**config.mk**
```make
export PLATFORM = asap7
export DESIGN_NAME = segment_translate
export DESIGN_NICKNAME = d
export VERILOG_FILES = /design/src/rtl/seg_pkg.sv /design/src/rtl/seg_desc_decode.sv /design/src/rtl/segment_translate.sv
export SDC_FILE = /design/constraint.sdc
export NUM_CORES = 1
export LEC_CHECK = 0
export BUFFER_PORTS_ARGS = -buffer_cell BUFx2_ASAP7_75t_R
export CORE_MARGIN = 2.5
export CORE_UTILIZATION = 44
export CORNER = TC
export DETAILED_ROUTE_END_ITERATION = 7
export GPL_TIMING_DRIVEN = 0
export PLACE_DENSITY = 0.8
export SETUP_SLACK_MARGIN = 40.0
export SLEW_MARGIN = 5
export SYNTH_ARGS = -nofsm -noshare
export SYNTH_HDL_FRONTEND = slang
export SYNTH_SLANG_ARGS = --single-unit
```
**constraint.sdc**
```tcl
# times in ps, capacitances in fF
create_clock -name clock -period 320 [get_ports clock]
set_input_delay 48 -clock clock [delete_from_list [all_inputs] [get_ports clock]]
set_output_delay 48 -clock clock [all_outputs]
set_load 5 [all_outputs]
```
**src/rtl/seg_pkg.sv**
```systemverilog
// Shared types and constants for the segment translation path.
package seg_pkg;

  localparam int NUM_SEG_DEFAULT = 6;

  localparam logic [2:0] SEG_IDX_ES = 3'd0;
  localparam logic [2:0] SEG_IDX_CS = 3'd1;
  localparam logic [2:0] SEG_IDX_SS = 3'd2;
  localparam logic [2:0] SEG_IDX_DS = 3'd3;
  localparam logic [2:0] SEG_IDX_FS = 3'd4;
  localparam logic [2:0] SEG_IDX_GS = 3'd5;

  typedef enum logic [2:0] {
    SEG_FAULT_NONE        = 3'd0,
    SEG_FAULT_NOT_PRESENT = 3'd1,
    SEG_FAULT_LIMIT       = 3'd2,
    SEG_FAULT_WRITE_PROT  = 3'd3,
    SEG_FAULT_EXEC_ONLY   = 3'd4,
    SEG_FAULT_BAD_INDEX   = 3'd5
  } seg_fault_e;

  typedef struct packed {
    logic [31:0] base;
    logic [19:0] limit;
    logic [3:0]  seg_type;
    logic        s;
    logic [1:0]  dpl;
    logic        p;
    logic        b;
    logic        g;
  } seg_desc_t;

  // Access size code to (bytes - 1); the illegal code 2 is handled as a 4-byte access.
  function automatic logic [1:0] size_to_last(input logic [1:0] size);
    logic [1:0] last_v;
    case (size)
      2'd0:    last_v = 2'd0;
      2'd1:    last_v = 2'd1;
      default: last_v = 2'd3;
    endcase
    return last_v;
  endfunction

endpackage

```
**src/rtl/seg_desc_decode.sv**
```systemverilog
// Combinational unpacking of a raw 64-bit segment descriptor, including the
// granularity-scaled effective limit.
module seg_desc_decode
  import seg_pkg::*;
(
  input  logic [63:0] raw,
  output seg_desc_t   desc,
  output logic [31:0] eff_limit
);

  logic desc_unused_s;

  assign desc.base     = {raw[63:56], raw[39:16]};
  assign desc.limit    = {raw[51:48], raw[15:0]};
  assign desc.seg_type = raw[43:40];
  assign desc.s        = raw[44];
  assign desc.dpl      = raw[46:45];
  assign desc.p        = raw[47];
  assign desc.b        = raw[54];
  assign desc.g        = raw[55];

  // Page granularity scales the limit to 4 KiB units with the low 12 bits filled.
  assign eff_limit = desc.g ? {desc.limit, 12'hFFF} : {12'h000, desc.limit};

  // AVL and L bits carry no meaning for translation.
  assign desc_unused_s = ^raw[53:52];

endmodule

```
**src/rtl/segment_translate.sv**
```systemverilog
// Segment translation: (segment, offset) -> 32-bit linear address with
// descriptor checks, two-stage valid/ready pipeline.
// Optional feature macro: SEG_PROT_CHECK_EN (present/type/limit checks).
// Without it only the segment index is validated.
module segment_translate
  import seg_pkg::*;
#(
  parameter int NUM_SEG = NUM_SEG_DEFAULT
) (
  input  logic        clock,
  input  logic        reset,
  input  logic [63:0] descriptor_cache [NUM_SEG],
  input  logic        flush,
  input  logic        req_valid,
  output logic        req_ready,
  input  logic [2:0]  req_seg,
  input  logic [31:0] req_offset,
  input  logic [1:0]  req_size,
  input  logic        req_write,
  input  logic        req_fetch,
  output logic        rsp_valid,
  input  logic        rsp_ready,
  output logic [31:0] rsp_linear,
  output logic        rsp_fault,
  output logic [2:0]  rsp_fault_code
);

  localparam logic [2:0] LAST_IDX = 3'(NUM_SEG - 1);

  logic        s2_take_s;
  logic        req_ready_s;
  logic        accept_s;
  logic [63:0] desc_sel_s;

  logic        s1_valid_r;
  logic [2:0]  s1_seg_r;
  logic [31:0] s1_offset_r;
  logic [1:0]  s1_size_r;
  logic        s1_write_r;
  logic        s1_fetch_r;
  logic [63:0] s1_desc_r;

  seg_desc_t   desc_s;
  logic [31:0] eff_limit_s;
  logic        bad_index_s;
  seg_fault_e  fault_code_s;
  logic [31:0] linear_s;

  // The output register frees up when empty or being consumed this cycle.
  assign s2_take_s   = !rsp_valid | rsp_ready;
  assign req_ready_s = (!s1_valid_r | s2_take_s) & !flush;
  assign req_ready   = req_ready_s;
  assign accept_s    = req_valid & req_ready_s;

  // Pick the descriptor for the requested segment; out-of-range indices read as zero.
  always_comb begin
    desc_sel_s = 64'd0;
    for (int i = 0; i < NUM_SEG; i++) begin
      desc_sel_s = (req_seg == 3'(i)) ? descriptor_cache[i] : desc_sel_s;
    end
  end

  // Stage 1 occupancy.
  always_ff @(posedge clock or posedge reset) begin
    if (reset) begin
      s1_valid_r <= 1'b0;
    end else if (flush) begin
      s1_valid_r <= 1'b0;
    end else if (!s1_valid_r || s2_take_s) begin
      s1_valid_r <= req_valid;
    end else begin
      s1_valid_r <= s1_valid_r;
    end
  end

  // Stage 1 payload: request fields and a snapshot of the selected descriptor.
  always_ff @(posedge clock or posedge reset) begin
    if (reset) begin
      s1_seg_r    <= 3'd0;
      s1_offset_r <= 32'd0;
      s1_size_r   <= 2'd0;
      s1_write_r  <= 1'b0;
      s1_fetch_r  <= 1'b0;
      s1_desc_r   <= 64'd0;
    end else if (accept_s) begin
      s1_seg_r    <= req_seg;
      s1_offset_r <= req_offset;
      s1_size_r   <= req_size;
      s1_write_r  <= req_write;
      s1_fetch_r  <= req_fetch;
      s1_desc_r   <= desc_sel_s;
    end else begin
      s1_seg_r    <= s1_seg_r;
      s1_offset_r <= s1_offset_r;
      s1_size_r   <= s1_size_r;
      s1_write_r  <= s1_write_r;
      s1_fetch_r  <= s1_fetch_r;
      s1_desc_r   <= s1_desc_r;
    end
  end

  seg_desc_decode u_decode (
    .raw       (s1_desc_r),
    .desc      (desc_s),
    .eff_limit (eff_limit_s)
  );

  assign bad_index_s = (s1_seg_r > LAST_IDX);

`ifdef SEG_PROT_CHECK_EN
  logic [32:0] last_s;
  logic        expand_down_s;
  logic [31:0] ed_upper_s;
  logic        limit_fault_s;
  logic        dpl_unused_s;

  // Last byte touched, one bit wider so a carry past 4 GiB is always a limit fault.
  assign last_s        = {1'b0, s1_offset_r} + {31'd0, size_to_last(s1_size_r)};
  assign expand_down_s = desc_s.s & !desc_s.seg_type[3] & desc_s.seg_type[2];
  assign ed_upper_s    = desc_s.b ? 32'hFFFF_FFFF : 32'h0000_FFFF;
  assign limit_fault_s = last_s[32] |
                         (expand_down_s ? ((s1_offset_r <= eff_limit_s) | (last_s[31:0] > ed_upper_s))
                                        : (last_s[31:0] > eff_limit_s));
  assign dpl_unused_s  = ^desc_s.dpl;
`else
  logic prot_unused_s;

  assign prot_unused_s = ^{desc_s.limit, desc_s.seg_type, desc_s.s, desc_s.dpl, desc_s.p,
                           desc_s.b, desc_s.g, eff_limit_s, s1_size_r, s1_write_r, s1_fetch_r};
`endif

  // Prioritised fault classification and linear address for the stage 1 request.
  always_comb begin
    fault_code_s = SEG_FAULT_NONE;
    linear_s     = desc_s.base + s1_offset_r;
    if (bad_index_s) begin
      fault_code_s = SEG_FAULT_BAD_INDEX;
      linear_s     = 32'd0;
`ifdef SEG_PROT_CHECK_EN
    end else if (!desc_s.p || !desc_s.s) begin
      fault_code_s = SEG_FAULT_NOT_PRESENT;
    end else if (s1_write_r && (desc_s.seg_type[3] || !desc_s.seg_type[1])) begin
      fault_code_s = SEG_FAULT_WRITE_PROT;
    end else if (!s1_write_r && !s1_fetch_r && desc_s.seg_type[3] && !desc_s.seg_type[1]) begin
      fault_code_s = SEG_FAULT_EXEC_ONLY;
    end else if (limit_fault_s) begin
      fault_code_s = SEG_FAULT_LIMIT;
`endif
    end else begin
      fault_code_s = SEG_FAULT_NONE;
    end
  end

  // Stage 2 / response register; payload holds while the consumer stalls.
  always_ff @(posedge clock or posedge reset) begin
    if (reset) begin
      rsp_valid      <= 1'b0;
      rsp_linear     <= 32'd0;
      rsp_fault      <= 1'b0;
      rsp_fault_code <= 3'd0;
    end else if (flush) begin
      rsp_valid      <= 1'b0;
      rsp_linear     <= rsp_linear;
      rsp_fault      <= rsp_fault;
      rsp_fault_code <= rsp_fault_code;
    end else if (s2_take_s && s1_valid_r) begin
      rsp_valid      <= 1'b1;
      rsp_linear     <= linear_s;
      rsp_fault      <= (fault_code_s != SEG_FAULT_NONE);
      rsp_fault_code <= fault_code_s;
    end else if (s2_take_s) begin
      rsp_valid      <= 1'b0;
      rsp_linear     <= rsp_linear;
      rsp_fault      <= rsp_fault;
      rsp_fault_code <= rsp_fault_code;
    end else begin
      rsp_valid      <= rsp_valid;
      rsp_linear     <= rsp_linear;
      rsp_fault      <= rsp_fault;
      rsp_fault_code <= rsp_fault_code;
    end
  end

endmodule

```
Word level (Yosys, flattened, before mapping)
Index checks and enable logic that the tools add are counted.
{"block": "totals", "reg_bits": 137, "out_inout_bits": 38}
{"block": "classes", "add_sub_neg": 1, "n_lt_le_gt_ge": 1, "eq_ne": 5, "muxes": 13, "n_bitwise": 5, "n_reduce_logical": 10}
{"cell": "$mux 64", "n": 6}
{"cell": "$add 32x32->32", "n": 1}
{"cell": "$mux 32", "n": 1}
{"cell": "$eq 3x2->1 const B", "n": 2}
{"cell": "$eq 3x3->1 const B", "n": 2}
{"cell": "$reduce_bool 3->1", "n": 2}
{"cell": "$mux 1", "n": 5}
{"cell": "$eq 3x1->1 const B", "n": 1}
{"cell": "$gt 3x3->1 const B", "n": 1}
{"cell": "$logic_not 1->1", "n": 3}
{"cell": "$logic_not 3->1", "n": 1}
{"cell": "$mux 3", "n": 1}
{"cell": "$and 1x1->1", "n": 2}
{"cell": "$or 1x1->1", "n": 2}
{"cell": "$reduce_and 2->1", "n": 1}
{"cell": "$reduce_bool 2->1", "n": 1}
{"cell": "$logic_and 1x1->1", "n": 1}
{"cell": "$logic_or 1x1->1", "n": 1}
{"cell": "$not 1->1", "n": 1}

Logic depth before layout (Yosys ltp)
{"block": "logic_depth", "ltp_word": 7, "depth_mapped": 9, "depth_no_buf": 9}

Cells and area by module
Synthesis repeated with hierarchy kept, for this count alone.
{"block": "unflattened", "cells_unflattened": 1200, "hier_area_um2": 157.508}
{"mod": "segment_translate", "n_inst": 1, "cells_each": 1094, "area_per_inst_um2": 149.066, "seq_area_each_um2": 50.418}
{"mod": "seg_desc_decode", "n_inst": 1, "cells_each": 106, "area_per_inst_um2": 8.442, "seq_area_each_um2": 0.000}

Worst setup path after synthesis
Ideal clock, no wire load.
{"block": "synth_path", "path_kind": "reg-to-reg", "from": "register s1_desc_r[16]", "to": "register rsp_linear[28]", "setup_time_ps": 18.8, "t_arrival_ps": 342.8, "required_ps": 301.2, "path_slack_ps": -41.6, "path_stages_with_launch": 10, "n_path_buf": 0, "period_less_slack_ps": 361.6, "path_cell_list": "DFFASRHQNx1 > NOR2x1 > FAx1 > MAJx2 > OR4x1 > AOI21x1 > AO211x2 > AND4x1 > AO32x1 > OR3x1"}
{"block": "synth_via", "elab_chain_cells": 2}
{"element": "start, declared", "line": "segment_translate.sv:41", "rtl": "logic [63:0] s1_desc_r;"}
{"element": "start signal, assigned", "line": "segment_translate.sv:91", "rtl": "s1_desc_r <= desc_sel_s;"}
{"element": "start signal, assigned", "line": "segment_translate.sv:98", "rtl": "s1_desc_r <= s1_desc_r;"}
{"element": "$add 32x32->32", "line": "segment_translate.sv:135", "rtl": "linear_s = desc_s.base + s1_offset_r;"}
{"element": "$mux 32", "line": "segment_translate.sv:136", "rtl": "if (bad_index_s) begin"}
{"element": "end signal, assigned", "line": "segment_translate.sv:163", "rtl": "rsp_linear <= rsp_linear;"}
{"element": "end signal, assigned", "line": "segment_translate.sv:168", "rtl": "rsp_linear <= linear_s;"}
{"element": "end signal, assigned", "line": "segment_translate.sv:173", "rtl": "rsp_linear <= rsp_linear;"}
{"element": "end, declared", "line": "segment_translate.sv:23", "rtl": "output logic [31:0] rsp_linear,"}
Every way passes these cells.
A chain may end at the register's enable or synchronous reset.

Final worst setup path
{"block": "layout_path", "from": "register s1_offset_r[0]", "to": "register rsp_linear[28]"}
{"block": "layout_via", "elab_chain_cells": 2}
{"element": "start, declared", "line": "segment_translate.sv:37", "rtl": "logic [31:0] s1_offset_r;"}
{"element": "start signal, assigned", "line": "segment_translate.sv:87", "rtl": "s1_offset_r <= req_offset;"}
{"element": "start signal, assigned", "line": "segment_translate.sv:94", "rtl": "s1_offset_r <= s1_offset_r;"}
{"element": "$add 32x32->32", "line": "segment_translate.sv:135"}
{"element": "$mux 32", "line": "segment_translate.sv:136"}
Every way passes these cells.

==> key figures <==
STA
  – Slew of the pin with the lowest slew margin: 112 ps
  – Final clock skew: 6.49 ps
  – Final worst slack: -42.5 ps
  – F_max: 2760 MHz
  – Final Cycle Share: 113%
  – Fin. Hold Viols: 0
  – # setup viols final: 23
  – Fin crit period: 362 ps
  – Max-slew headroom: 65.0%
  – Fin. max-slew vios: 0
  – RSZ-0062 raised after global routing: true

Cells and area
  – Layout cell share with drive strength beyond 1: 51.1%
  – Final-stage net count: 1,690
  – Final Util: 59.2%
  – Inserted Diodes: 0
  – Synth-to-Final Area Change: 31.9%
  – Commonest non-fill, non-tap cell in the layout: BUFx2
  – Most frequent cells in the layout: BUFx2 (347), DFFASRHQNx1 (101), TIEHIx1 (101), NAND2x1 (88), OA21x2 (83)
  – # fillers: 1,345

Clock tree
  – CTS clk-pin slew, worst paths: 32 ps
  – H-tree Lvls: 3
  – CTS tree: done
  – Clock Tree Buf Depth: 2
  – Clk sinks: 101
  – Cts bufs inserted: 9
  – Worst-Skew Late Latency: 70 ps
  – Clk root buf: BUFx4

Hold path
  – HP Class: in2async

Die
  – Die width: 21.2 um
  – Core ar.: 256 um2
  – Die H: 21.2 um
  – Initial core utilization: 44.9%
  – Die ar.: 448 um2
  – IO Count: 466
  – Row Count: 59

Power and ir drop
  – Leak: 106 nW
  – Int Pwr: 0.00100 W
  – Pwr dens: 11,200 nW/um2
  – Flop pwr share: 29.9%
  – Fraction of power spent switching nets: 41.1%
  – Max rail drop VDD: 4.92 mV
  – Clk pwr share: 13.0%
  – Logic pwr share: 57.1%
  – Sw Pwr: 0.000697 W

Worst setup path
  – Critical-path top delay cell: DFFASRHQNx1
  – Critical path cell sequence: NOR2x1 > FAx1 > MAJx2 > OR4x1 > AOI21x1 > AO211x2 > AND4x1 > AO32x1 > OR3x1
  – CP arrival: 418 ps
  – CP Class: reg2reg
  – Type of origin of the critical path: register
  – Worst path bufs/invs: 0
  – CP Capture Type: register
  – Worst path max stage delay: 70 ps
  – Max Fanout on Critical Path: 5
  – Largest delay share family, worst path: simple AND/OR/NAND/NOR gates
  – CP required: 375 ps

Logic synthesis
  – Syn. warnings: 1
  – Unique masters post-synth: 41
  – Mean post-synth cell area: 0.141 um2
  – Synth Instances: 814
  – Seq cells post-synth: 101
  – Sequential area share after synthesis: 33.3%
  – Main flop type after synthesis: DFFASRHQNx1
  – Mapped Area: 115 um2
  – Ys async rst share: 100%

Placed design
  – Post-DP HPWL: 3250 um
  – Placer congestion estimate: 0.629
  – Worst slack, placed: -62.0 ps
  – Buffers added on ports: 268

GRT
  – Total grt overflow: 0
  – Largest net degree at the start of global routing: 43
  – Vias in the first global route: 9,177
  – Global-route wire length before repair: 5410 um
  – Tot GR Track Use: 9.63%

Drt
  – M4 Wirelength: 834 um
  – M3 wire length: 1660 um
  – DR WL/cell: 2.72 um
  – M2 wire length: 1150 um
  – Antenna-violating nets left: 0
  – Residual DRC count: 0
  – Total wire length: 3770 um
  – TritonRoute pass-1 iters: 4
  – Via-per-instance ratio: 7.31
  – Vias: 10,100
  – DRT iter0 DRCs: 476

Run status
  – Status: finished with violations
  – Violated checks: negative setup slack

Job
  – Maxcap violations: 0
## path summary, 6_finish.rpt
| kind | startpoint | to | slack [ps] | cells past startpoint |
|---|---|---|---|---|
| setup / recovery | s1_offset_r[0] | rsp_linear[28] | -42 | 9 |
| hold / removal | reset | rsp_linear[0] | 4 | 3 |
| setup reg to reg | s1_offset_r[0] | rsp_linear[28] | -42 | 9 |
| hold reg to reg | rsp_linear[1] | rsp_linear[1] | 57 | 1 |
| max in group asynchronous | reset | s1_seg_r[1] | 224 | 4 |
| min in group clock | req_offset[21] | s1_offset_r[21] | 10 | 3 |
## worst register-to-register path: cells and delay by family (launching register included)
| family | cells | stage delay, ps |
|---|---|---|
| adders and majority gates | 2 | 64 |
| and+or+nand+nor | 4 | 129 |
| AOI/OAI and AO/OA | 3 | 86 |
| DFF | 1 | 70 |
## cells by family (layout without fill, tap and decap cells)
family / Yosys count / after routing / share of synthesized area (%)
other cells: 2 / 102 / 0.0760
compound gates: 307 / 307 / 33.6
fa+ha+maj: 18 / 18 / 2.12
flops: 101 / 101 / 33.3
buf+inv: 115 / 467 / 5.91
simple gates: 211 / 211 / 16.6
xor+xnor: 60 / 60 / 8.40
## routing by layer
metal	vias up	track usage (%)	part of all wire (%)
M1	3764	-	-
M2	5370	17.8	31
M3	872	18.2	44
M4	103	9.28	22
M5	2	2.29	3.1
M6	0	0	0
M7	-	0	0
## synthesized netlist by cell type, types with 3 or more instances
library cell / instances / area, um2
AOI21x1: 11 / 1.28
AO22x1: 53 / 6.95
NAND2x1: 91 / 7.96
BUFx2: 52 / 3.79
AO32x1: 5 / 0.583
AO211x2: 5 / 1.17
XNOR2x2: 24 / 3.85
AND3x1: 12 / 1.05
OR4x1: 5 / 0.510
OA21x2: 83 / 8.47
AO21x1: 27 / 2.36
XOR2x2: 33 / 5.29
OA22x2: 3 / 0.437
AO31x2: 3 / 0.700
NOR3x1: 3 / 0.481
OAI21x1: 20 / 2.33
AND4x1: 17 / 1.74
OR3x1: 12 / 1.05
NOR2x1: 19 / 1.66
AO221x1: 74 / 10.8
OA211x2: 7 / 0.816
MAJx2: 17 / 2.23
XNOR2x1: 3 / 0.525
AOI211x1: 9 / 1.57
OR2x2: 27 / 2.36
INVx1: 60 / 2.62
AND2x2: 23 / 2.01
DFFASRHQNx1: 101 / 38.3
## what timing repair did
action	in CTS	in global routing
hold buffers	34	3
pin swaps	15	20
setup endpoints to repair	92	61
gates resized for setup	23	8
endpoints found under the hold margin	52	3
cloned	0	1
setup buffers	14	14
## sequential cells by signal, indices dropped and copies added (netlist names)
name,count
rsp_fault_code,1
rsp_linear,32
rsp_valid,1
s1_desc_r,32
s1_offset_r,32
s1_seg_r,2
s1_valid_r,1
## power by group through the flow
stage | clock (W) | sequential (W) | combinational, W
global route | 0.000232 | 0.000512 | 0.00101
global placement | 0 | 0.000519 | 0.000916
finish | 0.000220 | 0.000507 | 0.000969
detailed placement | 0 | 0.000520 | 0.000927
CTS | 0.000220 | 0.000507 | 0.000954
floorplan | 0 | 0.000510 | 0.000738
## stage by stage
step / power, W / hold WS, ps / setup TNS, ps / cell area (um2) / std cells
final: 0.00170 / 4.48 / -540 / 152 / 1384
after floorplan: 0.00125 / 42.6 / -231 / 119 / 914
after global routing: 0.00176 / 2.30 / -730 / 152 / 1384
after global placement: 0.00143 / 57.2 / -581 / 142 / 1300
after CTS: 0.00168 / 0.473 / -530 / 150 / 1366
after detailed placement: 0.00145 / 58.5 / -642 / 143 / 1302
## cell type report
cell class	count	area [um2]	share of cell area [%]
tap	118	3.44	2.27
multi-input combinational	596	70.2	46.2
sequential	101	38.3	25.2
timing repair buffer	336	25.9	17.1
tie	102	4.46	2.94
clock inverter	6	1.06	0.701
buffer	55	4.64	3.06
clock buffer	10	1.12	0.740
inverter	60	2.68	1.77
Power figures use the tool's default switching activity.
